## config.mk

```make
export PLATFORM = asap7
export DESIGN_NAME = pulse_scheduler
export DESIGN_NICKNAME = d
export VERILOG_FILES = /design/src/rtl/pulse_scheduler.sv
export SDC_FILE = /design/constraint.sdc
export NUM_CORES = 1
export LEC_CHECK = 0
export ABC_CLOCK_PERIOD_IN_PS = 260
export BUFFER_PORTS_ARGS = -buffer_cell BUFx3_ASAP7_75t_R
export CORE_AREA = 2.5 2.5 8.7 8.9
export CORNER = BC
export DETAILED_ROUTE_END_ITERATION = 7
export DIE_AREA = 0 0 11.2 11.4
export HOLD_SLACK_MARGIN = 3.0
export PLACE_DENSITY = 0.81
export SLEW_MARGIN = 25
export SYNTH_ARGS = -nofsm -noshare
export SYNTH_HDL_FRONTEND = slang
export SYNTH_SLANG_ARGS = --single-unit
```

## constraint.sdc

```tcl
# times in ps, capacitances in fF
create_clock -name clk -period 260 [get_ports clk]
set_clock_uncertainty 15 [all_clocks]
set_input_delay 52 -clock clk [delete_from_list [all_inputs] [get_ports clk]]
set_output_delay 52 -clock clk [all_outputs]
set_load 5 [all_outputs]
```

## src/rtl/pulse_scheduler.sv

```systemverilog
// ============================================================================
// Module   : pulse_scheduler
// Purpose  : Round-robin arbiter sharing one pulse output between requesters,
//            with cycle-counted pulse widths and a minimum low gap.
//            Define PULSE_SCHED_ABORT_EN to add the `abort` input.
// Revision : 1.0 - initial release
// ============================================================================
`default_nettype none

module pulse_scheduler #(
    parameter int NUM_REQ  = 4,
    parameter int W100_CYC = 5,
    parameter int W500_CYC = 25,
    parameter int W1US_CYC = 50,
    parameter int GAP_CYC  = 2
) (
    input  logic                   clk,
    input  logic                   rst,
    input  logic [NUM_REQ-1:0]     req,
    input  logic [2*NUM_REQ-1:0]   req_width,
`ifdef PULSE_SCHED_ABORT_EN
    input  logic                   abort,
`endif
    output logic [NUM_REQ-1:0]     grant,
    output logic [NUM_REQ-1:0]     done,
    output logic                   pulse,
    output logic                   busy
);

    localparam int CNT_MAX = (W1US_CYC > GAP_CYC) ? W1US_CYC : GAP_CYC;
    localparam int CNT_W   = $clog2(CNT_MAX + 1);
    localparam int IDX_W   = $clog2(NUM_REQ);

    typedef enum logic [1:0] {
        S_IDLE  = 2'd0,
        S_PULSE = 2'd1,
        S_GAP   = 2'd2
    } state_t;

    state_t               r_state, w_state_nx;
    logic [CNT_W-1:0]     r_cnt, w_cnt_nx;
    logic [IDX_W-1:0]     r_ptr, w_ptr_nx;
    logic [IDX_W-1:0]     r_idx, w_idx_nx;
    logic                 r_pulse, w_pulse_nx;
    logic                 r_busy, w_busy_nx;
    logic [NUM_REQ-1:0]   r_grant, w_grant_nx;
    logic [NUM_REQ-1:0]   r_done, w_done_nx;

    logic                 w_found;
    logic [IDX_W-1:0]     w_win;
    logic [IDX_W-1:0]     w_cand_idx;
    int                   w_cand;
    logic [1:0]           w_code;
    logic                 w_abort;

`ifdef PULSE_SCHED_ABORT_EN
    assign w_abort = abort;
`else
    assign w_abort = 1'b0;
`endif

    function automatic logic [CNT_W-1:0] code_cycles(input logic [1:0] code);
        case (code)
            2'b01:   code_cycles = CNT_W'(W500_CYC);
            2'b10:   code_cycles = CNT_W'(W1US_CYC);
            default: code_cycles = CNT_W'(W100_CYC);   // 11 is reserved -> shortest width
        endcase
    endfunction

    function automatic logic [NUM_REQ-1:0] onehot(input logic [IDX_W-1:0] i);
        onehot    = '0;
        onehot[i] = 1'b1;
    endfunction

    // Round-robin search: first asserted request strictly after the pointer, wrapping.
    always_comb begin
        w_found    = 1'b0;
        w_win      = r_ptr;
        w_cand     = 0;
        w_cand_idx = '0;
        for (int k = 1; k <= NUM_REQ; k++) begin
            w_cand     = (int'(r_ptr) + k) % NUM_REQ;
            w_cand_idx = IDX_W'(w_cand);
            if (!w_found && req[w_cand_idx]) begin
                w_found = 1'b1;
                w_win   = w_cand_idx;
            end
        end
    end

    assign w_code = req_width[{w_win, 1'b0} +: 2];

    always_comb begin
        w_state_nx = r_state;
        w_cnt_nx   = r_cnt;
        w_ptr_nx   = r_ptr;
        w_idx_nx   = r_idx;
        w_pulse_nx = 1'b0;
        w_grant_nx = '0;
        w_done_nx  = '0;
        case (r_state)
            S_IDLE: begin
                if (w_found) begin
                    w_state_nx = S_PULSE;
                    w_cnt_nx   = code_cycles(w_code);
                    w_ptr_nx   = w_win;
                    w_idx_nx   = w_win;
                    w_pulse_nx = 1'b1;
                    w_grant_nx = onehot(w_win);
                end
            end
            S_PULSE: begin
                if (w_abort || r_cnt == CNT_W'(1)) begin
                    w_state_nx = S_GAP;
                    w_cnt_nx   = CNT_W'(GAP_CYC);
                    w_done_nx  = onehot(r_idx);
                end else begin
                    w_cnt_nx   = r_cnt - CNT_W'(1);
                    w_pulse_nx = 1'b1;
                end
            end
            S_GAP: begin
                if (r_cnt == CNT_W'(1)) begin
                    w_state_nx = S_IDLE;
                    w_cnt_nx   = '0;
                end else begin
                    w_cnt_nx   = r_cnt - CNT_W'(1);
                end
            end
            default: begin
                w_state_nx = S_IDLE;
                w_cnt_nx   = '0;
            end
        endcase
        w_busy_nx = (w_state_nx != S_IDLE);
    end

    always_ff @(posedge clk or posedge rst) begin
        if (rst) begin
            r_state <= S_IDLE;
            r_cnt   <= '0;
            r_ptr   <= IDX_W'(NUM_REQ - 1);
            r_idx   <= '0;
            r_pulse <= 1'b0;
            r_busy  <= 1'b0;
            r_grant <= '0;
            r_done  <= '0;
        end else begin
            r_state <= w_state_nx;
            r_cnt   <= w_cnt_nx;
            r_ptr   <= w_ptr_nx;
            r_idx   <= w_idx_nx;
            r_pulse <= w_pulse_nx;
            r_busy  <= w_busy_nx;
            r_grant <= w_grant_nx;
            r_done  <= w_done_nx;
        end
    end

    assign grant = r_grant;
    assign done  = r_done;
    assign pulse = r_pulse;
    assign busy  = r_busy;

endmodule

`default_nettype wire

```

[Word level (Yosys, flattened, before mapping)]
Index checks and enable logic that the tools add are counted.
Cells by class
  add/sub/neg operators: 5
  $mul: 0
  div/mod/pow operators: 0
  order comparisons: 8
  eq/ne operators: 6
  shifts and indexed selects: 1
  muxes and demuxes: 36
  bitwise logic cells: 0
  reductions and logical operators: 11
Operator list (number)
  2-bit by 3-bit < comparator with 1-bit output, second input constant: 6
  6-bit 2-to-1 mux: 3
  6-bit case mux with 3 select lines: 1
  4-bit 2-to-1 mux: 4
  2-bit 2-to-1 mux: 7
  1-bit 2-to-1 mux: 12
  6-bit case mux with 2 select lines: 1
  1-bit binary-select mux with 2-bit select: 4
  8-bit by 4-bit variable part select with 2-bit output: 1
  6-bit by 1-bit == test with 1-bit output, second input constant: 1
  2-bit case mux with 3 select lines: 1
  6-bit by 1-bit subtractor with 6-bit output, second input constant: 1
  1-bit logical AND: 5
  2-bit by 1-bit adder with 2-bit output, second input constant: 2
  2-bit adder, second input constant: 2
  1-bit demux with 2-bit select: 2
  2-bit by 1-bit == test with 1-bit output, second input constant: 2
  2-bit == test, second input constant: 2
  2-bit by 1-bit >= comparator with 1-bit output, second input constant: 2
  1-bit logical NOT: 3
  2-bit logical NOT: 1
  2-bit inequality test, second input constant: 1
  1-bit case mux with 2 select lines: 1
  2-bit AND reduction: 1
  2-bit nonzero test: 1
Word-level totals
  register bits after elaboration: 22
  bits in latches: 0
  RAM bits: 0
  bits in read-only memories: 0
  input bits: 14
  output and inout port bits: 10
  logic and storage cells: 75
  memories kept: 0

[Logic depth before layout (Yosys ltp)]
Gate-level depths: netlist of run 1.
  depth after elaboration: 19
  depth in mapped cells: 8
  gate-level depth less buffers: 7

[Worst setup path before layout of run 1]
Ideal clock, no wire load.
  path kind: reg-to-reg
  start point: reg r_ptr[1]
  end point: reg r_cnt[3]
  library setup time: 14.7 ps
  arrival time: 185.2 ps
  data required time: 230.3 ps
  path slack: 45.2 ps
  cell stages (with the launch flop): 8
  buffers on the path: 0
  clock period less this slack: 214.8 ps
  cell sequence: DFFASRHQNx1 -> INVx2 -> AO221x2 -> NAND2x2 -> AO221x1 -> OA21x2 -> AND4x1 -> OA21x2
On the way
  longest elaborated chain between the ends: 18
Ends and longest elaborated chain
  from (decl): RTL line 42  | logic [IDX_W-1:0] r_ptr, w_ptr_nx;
  from (signal assigned): RTL line 142  | r_ptr <= IDX_W'(NUM_REQ - 1);
  from (signal assigned): RTL line 151  | r_ptr <= w_ptr_nx;
  2-bit by 1-bit adder with 2-bit output: RTL line 82  | w_cand = (int'(r_ptr) + k) % NUM_REQ;
  1-bit binary-select mux with 2-bit select: RTL line 84  | if (!w_found && req[w_cand_idx]) begin
  1-bit 2-to-1 mux (not written as such): RTL line 84
  1-bit 2-to-1 mux: RTL line 84
  1-bit logical NOT: RTL line 84
  1-bit logical AND: RTL line 84
  1-bit 2-to-1 mux: RTL line 84
  1-bit logical NOT: RTL line 84
  [... 2 more ...]
  1-bit logical NOT: RTL line 84
  1-bit logical AND: RTL line 84
  2-bit 2-to-1 mux: RTL line 84
  8-bit by 4-bit variable part select with 2-bit output: RTL line 91  | assign w_code = req_width[{w_win, 1'b0} +: 2];
  2-bit == test / 2-bit by 1-bit == test with 1-bit output (equally long branches): RTL line 63  | case (code)
  6-bit case mux with 2 select lines: RTL line 63
  6-bit 2-to-1 mux: RTL line 103  | if (w_found) begin
  6-bit case mux with 3 select lines: RTL line 101  | case (r_state)
  to (signal assigned): RTL line 150  | r_cnt <= w_cnt_nx;
  to (decl): RTL line 41  | logic [CNT_W-1:0] r_cnt, w_cnt_nx;
Several ways; a longest one is shown, not always the timed one. The select of a mux whose other input is x is not followed.
A chain may end at the register's enable or synchronous reset.

[Worst setup path in the final report of run 1]
  start point: reg r_ptr[0]
  end point: reg r_cnt[3]
Same word-level chain as after synthesis.

==> flow_summary.toml, run 1 <==
[outcome]
outcome = "finished clean"

[global_route]
grt_pass1_wl_um = 540
grt_max_degree = 22
grt_pass1_vias = 1188
overflow = 0
grt_use_total = 0.0321

[clock_network]
numCtsBuffers = 3
clk_latency_ps = 35
clkSinkCount = 21
cts.clk_slew.worst_paths_ps = 26
cts_tree = "done"
htreeDepth = 1
cts_hold_buf = 0
cts_setup_buffers = 0
cts_resized = 0
cts_root_buf = "BUFx2"
cts_max_path_buffers = 2

[sta]
final_max_slew_viol_count = 0
fmax_mhz = 4380
rsz0062_at_grt = "false"
layout_min_cycle_time_ps = 228
fin_setup_tns_ps = 0
setup_viol = 0
hold_viol_final = 0
fin_crit_sh = 0.877
worst_pin_slew_ps = 129
slew_headroom = 0.596

[layout]
drive_above_1_share = 0.339
finalNetCount = 192
seq_area_um2 = 7.96
fillers = 209
area_growth_pct = 24.4
multi_input_area_um2 = 8.76
antenna_cells = 0
final_common_cell = "BUFx3"
final_cell_mix = "BUFx3, INVx1, DFFASRHQNx1, TIEHIx1, AND3x1"

[floorplan]
fp.dieH_um = 11.4
die_w_um = 11.2
rows = 22
start_util = 0.494
io_pins = 24
core_area_um2 = 36.6
die-area_um2 = 128

[detailed_routing]
drt_wl_total_um = 327
drc = 0
drt_iter0_drc = 28
wire_per_inst_um = 1.48
via_count = 1254
vias_per_cell = 5.67
postRouteAntennaNets = 0
dr.pass1.iters = 3

[logic_synthesis]
ys_ff_latch = 21
ys_seq_area_frac = 0.440
synth_cell_type_count = 30
avgSynthCellArea_um2 = 0.136
ys_warn_count = 1
synth_area_um2 = 18.1
syn_inst = 133

[pwr]
total_power_mw = 0.673
p_int_mw = 0.410
power.density_nw_per_um2 = 29900
clkPwrFrac = 0.118
pwr-share-comb = 0.556
p_seq_frac = 0.326
p_switching_mw = 0.263
p_leak_nw = 11.8
irDropWorstVdd_mv = 6.20
switching_share = 0.390

[critical_path]
path_class = "reg -> reg"
slowest_stage = "DFFASRHQNx1"
crit_path_max_incr_delay_ps = 58
crit_path_frequent_cell = "OA21x2"
worstPathMaxFanout = 6
endpoint_kind = "flip-flop"
cp.required_ps = 268
start_kind = "flip-flop"
crit_chain = "NAND2x1 > OA21x2 > OA21x2 > AO221x1 > OA21x2 > AND4x1 > OA21x2"
crit_arrival_ps = 236

[placement]
hpwlAfterDp_um = 274
io_buffers = 23
gp_congestion = 0.479

[hold_path]
hold_path_class = "in -> async"

[flow_run]
max_cap_viol_count = 0
routing by layer:
layer  up-vias  wire [µm]  GRT usage
M4           9         41     0.0196
M5           0         11     0.0147
M2         680        120     0.0642
M3          58        153     0.0595
M7           -          0          0
M6           0          0          0
M1         507          -          -
synth_stat cells:
| cell type | n | area, µm² |
|---|---|---|
| XOR2x2 | 2 | 0.321 |
| AOI21x1 | 5 | 0.583 |
| NAND2x1 | 8 | 0.700 |
| BUFx2 | 4 | 0.292 |
| TIEHIx1 | 1 | 0.0437 |
| AO21x1 | 5 | 0.437 |
| INVx1 | 22 | 0.962 |
| NOR2x1 | 1 | 0.0875 |
| AO22x1 | 1 | 0.131 |
| AND3x1 | 19 | 1.66 |
| NAND2x2 | 1 | 0.146 |
| AND4x2 | 1 | 0.117 |
| XOR2x1 | 1 | 0.175 |
| XNOR2x2 | 3 | 0.481 |
| OA21x2 | 10 | 1.02 |
| AND4x1 | 2 | 0.204 |
| AND2x2 | 4 | 0.350 |
| OA211x2 | 1 | 0.117 |
| AO221x2 | 1 | 0.160 |
| OR3x1 | 3 | 0.262 |
| DFFASRHQNx1 | 21 | 7.96 |
| NOR3x1 | 1 | 0.160 |
| AO221x1 | 2 | 0.292 |
| OR3x2 | 1 | 0.102 |
| OAI21x1 | 2 | 0.233 |
| INVx2 | 1 | 0.0583 |
| OR4x1 | 1 | 0.102 |
| AO21x2 | 1 | 0.102 |
| AOI22x1 | 2 | 0.292 |
| OR2x2 | 6 | 0.525 |
per-stage QoR:
step	hold WS, ps	cells	utilization	area (µm²)	setup slack (ps)
4_1_cts	29.6	221	0.615	22.5	31.5
2_1_floorplan	27.1	153	-	19.0	45.2
5_1_grt	31.0	221	0.615	22.5	25.4
6_report	28.1	221	0.615	22.5	31.9
3_3_place_gp	29.1	217	0.603	22.0	29.9
3_5_place_dp	29.5	217	0.603	22.0	26.4
critical path: cells and delay by family (launching register included):
| family | cells | cell delay, ps |
|---|---|---|
| and+or+nand+nor | 2 | 42 |
| DFF | 1 | 58 |
| AOI/OAI and AO/OA | 5 | 99 |
final timing paths:
check                         start  endpoint  slack (ps)  cells past startpoint
max                        r_ptr[0]  r_cnt[3]          32                      7
min                             rst  grant[1]          28                      2
max reg2reg                r_ptr[0]  r_cnt[3]          32                      7
min reg2reg                r_idx[1]  r_idx[1]          29                      1
max in group asynchronous       rst  r_ptr[0]         153                      2
min in group clk           r_idx[1]  r_idx[1]          29                      1
cells by family (layout without fill, tap and decap cells):
group	Yosys count	in the layout	synth area share
other	1	21	0.00242
buffers and inverters	27	51	0.0726
and+or+nand+nor	48	48	0.244
xor gates and xnor gates	6	6	0.0540
DFF	21	21	0.440
AOI/OAI and AO/OA	30	30	0.186
cell type report:
class | count | area share
flip-flops and latches | 21 | 0.354
repair buffers | 24 | 0.0933
well taps | 44 | 0.0570
multi-input cells | 84 | 0.390
clock buffers | 4 | 0.0201
tie cells | 21 | 0.0408
inverters | 23 | 0.0454
power groups by stage:
stage / logic (mW) / registers, mW / clock network, mW
after CTS: 0.376 / 0.220 / 0.0804
final: 0.374 / 0.220 / 0.0793
after global routing: 0.390 / 0.224 / 0.0835
after global placement: 0.370 / 0.222 / 0
after detailed placement: 0.376 / 0.223 / 0
after floorplan: 0.352 / 0.205 / 0
state kept, by name, summed over array words and instances, names as in the netlist:
| signal | flops |
|---|---|
| r_ptr | 2 |
| pulse | 1 |
| r_cnt | 6 |
| done | 4 |
| r_idx | 2 |
| r_state | 1 |
| busy | 1 |
| grant | 4 |
Power figures use the tool's default switching activity.
==> inputs of run 2 (changes only) <==
--- a/config.mk
+++ b/config.mk
@@ -12,8 +12,9 @@
 export DETAILED_ROUTE_END_ITERATION = 7
 export DIE_AREA = 0 0 11.2 11.4
 export HOLD_SLACK_MARGIN = 3.0
+export MAX_ROUTING_LAYER = M5
 export PLACE_DENSITY = 0.81
-export SLEW_MARGIN = 25
+export SLEW_MARGIN = 40
 export SYNTH_ARGS = -nofsm -noshare
 export SYNTH_HDL_FRONTEND = slang
 export SYNTH_SLANG_ARGS = --single-unit
==> flow_summary.toml, run 2 (same netlist as run 1, synthesis figures left out) <==
[global_route]
grt_pass1_vias = 1195
grtUsagem2 = 0.0626
m3_usage = 0.0590
overflow = 0
grt_use_total = 0.0418
grt_use_m4 = 0.0221
gr-max-usage-layer = "M2"
grt_pass1_wl_um = 538
grt_max_degree = 22

[sta]
slew_headroom = 0.596
fin_crit_sh = 0.878
setup_viol = 0
layout_min_cycle_time_ps = 228
worst_pin_slew_ps = 129
hold_viol_final = 0
fin_setup_tns_ps = 0
rsz0062_at_grt = "false"
fmax_mhz = 4380
final_max_slew_viol_count = 0

[critical_path]
path_class = "reg -> reg"
endpoint_kind = "flip-flop"
worstPathMaxFanout = 6
crit_arrival_ps = 236
cp.required_ps = 268
start_kind = "flip-flop"

[pwr]
irDropWorstVdd_mv = 6.23
p_seq_frac = 0.326
p_switching_mw = 0.264
power.density_nw_per_um2 = 30000
pwr-share-comb = 0.555
switching_share = 0.392
p_int_mw = 0.410
p_leak_nw = 11.8
clkPwrFrac = 0.119

[layout]
antenna_cells = 0
finalNetCount = 192
fillers = 209
fin_util = 0.615
final_cell_mix = "BUFx3, INVx1, DFFASRHQNx1, TIEHIx1, AND3x1"
largest_reg_flops = 6
drive_above_1_share = 0.339
final_cells = 221
area_growth_pct = 24.4
final_common_cell = "BUFx3"
largest_register = "r_cnt"

[detailed_routing]
dr.pass1.iters = 3
drt_wl_total_um = 330
drt_iter0_drc = 34
vias_per_cell = 5.74
via_count = 1269
wire_per_inst_um = 1.49
drc = 0
postRouteAntennaNets = 0

[clock_network]
numCtsBuffers = 3
cts_resized = 0
cts_tree = "done"
clkSinkCount = 21
cts_hold_buf = 0
cts_root_buf = "BUFx2"
cts_setup_buffers = 0
cts.clk_slew.worst_paths_ps = 26
htreeDepth = 1
cts_max_path_buffers = 2
clk_latency_ps = 35

[flow_run]
max_cap_viol_count = 0

[placement]
hpwlAfterDp_um = 274
gp_congestion = 0.526
dp.cells = 217
io_buffers = 23

[hold_path]
hold_path_class = "in -> async"

[floorplan]
io_pins = 24
fp.dieH_um = 11.4
rows = 22
core_area_um2 = 36.6
start_util = 0.494
die_w_um = 11.2
die-area_um2 = 128

[outcome]
outcome = "finished clean"
## run 2: cell counts in the layout (fill, tap and decap cells not counted)
Identical to the previous run, type by type.
## run 2: per-layer routing
metal	wire length (µm)	share of wire
M2	116	0.35
M3	153	0.46
M4	48	0.15
M5	11	0.033
M6	0	0
M7	0	0
## run 2: path summary, 6_finish.rpt
path	start	endpoint	slack [ps]	cells after the start
worst max-delay path	r_ptr[0]	r_cnt[3]	32	7
worst min-delay path	rst	grant[1]	28	2
max in group asynchronous	rst	r_ptr[0]	153	2
worst max register to register	r_ptr[0]	r_cnt[3]	32	7
worst min register to register	r_idx[1]	r_idx[1]	29	1
min in group clk	r_idx[1]	r_idx[1]	29	1
## run 2: critical path: stages (launching register included)
cell	delay [ps]
DFFASRHQNx1	58
NAND2x1	19
OA21x2	18
OA21x2	21
AO221x1	23
OA21x2	22
AND4x1	23
OA21x2	16
## run 2: layout make-up
class	count	area, µm²	area share
Multi-Input combinational cell	84	8.76	0.390
Clock buffer	4	0.452	0.0201
Tap cell	44	1.28	0.0570
Tie cell	21	0.919	0.0408
Timing Repair Buffer	24	2.10	0.0933
Sequential cell	21	7.96	0.354
Inverter	23	1.02	0.0454
## run 2: stage by stage
stage	hold WS [ps]	instance area [µm²]	setup slack [ps]	power, mW
after detailed placement	29.5	22.0	26.3	0.599
after global placement	29.1	22.0	29.9	0.592
after floorplan	27.1	19.0	45.2	0.557
after global routing	30.9	22.5	25.5	0.698
after CTS	29.6	22.5	31.5	0.677
final	27.7	22.5	31.7	0.675
## run 2: power groups by stage
stage / registers [mW] / clock network [mW] / logic, mW
finish: 0.220 / 0.0800 / 0.375
global route: 0.224 / 0.0836 / 0.390
CTS: 0.220 / 0.0804 / 0.376
detailed placement: 0.223 / 0 / 0.376
global placement: 0.222 / 0 / 0.370
floorplan: 0.205 / 0 / 0.352
==> inputs of run 3 (changes only) <==
--- a/config.mk
+++ b/config.mk
@@ -9,6 +9,7 @@
 export BUFFER_PORTS_ARGS = -buffer_cell BUFx3_ASAP7_75t_R
 export CORE_AREA = 2.5 2.5 8.7 8.9
 export CORNER = BC
+export CTS_CLUSTER_SIZE = 25
 export DETAILED_ROUTE_END_ITERATION = 7
 export DIE_AREA = 0 0 11.2 11.4
 export HOLD_SLACK_MARGIN = 3.0
==> constraint.sdc (replaced) <==
# times in ps, capacitances in fF
create_clock -name clk -period 260 [get_ports clk]
set_clock_uncertainty 15 [all_clocks]
set_input_delay 65 -clock clk [delete_from_list [all_inputs] [get_ports clk]]
set_output_delay 65 -clock clk [all_outputs]
set_load 10 [all_outputs]
==> flow_summary.toml, run 3 (same netlist as run 1, synthesis figures left out) <==
[outcome]
outcome = "finished clean"

[clock_network]
clk_latency_ps = 35
cts_resized = 0
cts_root_buf = "BUFx2"
numCtsBuffers = 3
clkSinkCount = 21
cts_hold_buf = 0
htreeDepth = 1
cts.clk_slew.worst_paths_ps = 27
cts_max_path_buffers = 2
cts_tree = "done"
cts_setup_buffers = 0

[detailed_routing]
highest_layer = "M5"
drc = 0
drt_wl_total_um = 341
dr_wl_m3_um = 166
via_count = 1308
drt_iter0_drc = 12
wire_per_inst_um = 1.54
wl_m4_um = 48
drt-m2-wl_um = 117
dr.pass1.iters = 2
postRouteAntennaNets = 0
vias_per_cell = 5.89

[sta]
fmax_mhz = 4360
worst_pin_slew_ps = 57.6
fin_setup_tns_ps = 0
final_max_slew_viol_count = 0
fin_crit_sh = 0.882
whs_ps = 20.5
rsz0062_at_grt = "false"
setup_viol = 0
layout_min_cycle_time_ps = 229
hold_viol_final = 0
slew_headroom = 0.820

[critical_path]
reg2reg_to = "r_cnt[3]"
reg2regPathDepth = 7
endpoint_kind = "output port"
r2r_start = "r_ptr[1]"
start_kind = "flip-flop"
crit_start = "pulse"
endpoint = "pulse"
worstPathMaxFanout = 8
r2r_setup_slack_ps = 32
cp.required_ps = 180
crit_arrival_ps = 149
path_class = "reg -> out"

[floorplan]
die_w_um = 11.2
rows = 22
io_pins = 24
core_area_um2 = 36.6
start_util = 0.494
fp.dieH_um = 11.4
die-area_um2 = 128

[layout]
antenna_cells = 0
largest_register = "r_cnt"
largest_reg_flops = 6
final_cells = 222
drive_above_1_share = 0.343
final_cell_mix = "BUFx3, INVx1, DFFASRHQNx1, TIEHIx1, AND3x1"
fin_util = 0.618
final_common_cell = "BUFx3"
area_growth_pct = 24.9
finalNetCount = 193

[pwr]
power.density_nw_per_um2 = 30700
p_leak_nw = 11.8
irDropWorstVdd_mv = 6.38

[hold_path]
hold_path_class = "in -> async"

[global_route]
grt_max_degree = 14
grt_pass1_wl_um = 544
grt_use_total = 0.0419
overflow = 0
grt_pass1_vias = 1158

[placement]
hpwlAfterDp_um = 285
io_buffers = 23
gp_congestion = 0.525
dp.cells = 218

[flow_run]
max_cap_viol_count = 0
[run 3: where the power goes]
| part | switching [mW] | internal (mW) | leakage, nW |
|---|---|---|---|
| logic | 0.186 | 0.206 | 9.15 |
| clock network | 0.0386 | 0.0418 | 0.359 |
| registers | 0.0573 | 0.163 | 2.34 |
[run 3: worst min path at each step]
stage	startpoint	to	slack, ps	cells past startpoint
global route	rst	grant[1]	20	2
finish	rst	grant[1]	20	2
floorplan	r_idx[1]	r_idx[1]	27	1
global placement	r_idx[1]	r_idx[1]	29	1
detailed placement	r_idx[0]	r_idx[0]	31	1
CTS	rst	grant[1]	21	2
[run 3: worst max-delay path: stages, from the launching register on]
cell         delay [ps]
DFFASRHQNx1          64
INVx1                23
BUFx3                26
[run 3: layout make-up]
class,instances,area (µm²)
flip-flops and latches,21,7.96
well taps,44,1.28
tie cells,21,0.919
clock buffers,4,0.452
multi-input cells,84,8.76
fillers,206,14.0
repair buffers,25,2.19
inverters,23,1.02
[run 3: layer usage]
metal | GRT usage | vias up
M6 | - | 0
M2 | 0.0606 | 727
M7 | - | -
M3 | 0.0620 | 63
M4 | 0.0230 | 9
M5 | 0.0122 | 0
M1 | - | 509
[run 3: through the flow]
stage / power (mW) / setup WS, ps / cell area, µm²
floorplan: 0.573 / 34.0 / 19.0
global placement: 0.610 / 16.9 / 22.1
detailed placement: 0.615 / 14.2 / 22.1
CTS: 0.693 / 29.8 / 22.6
global route: 0.714 / 24.6 / 22.6
finish: 0.693 / 30.6 / 22.6
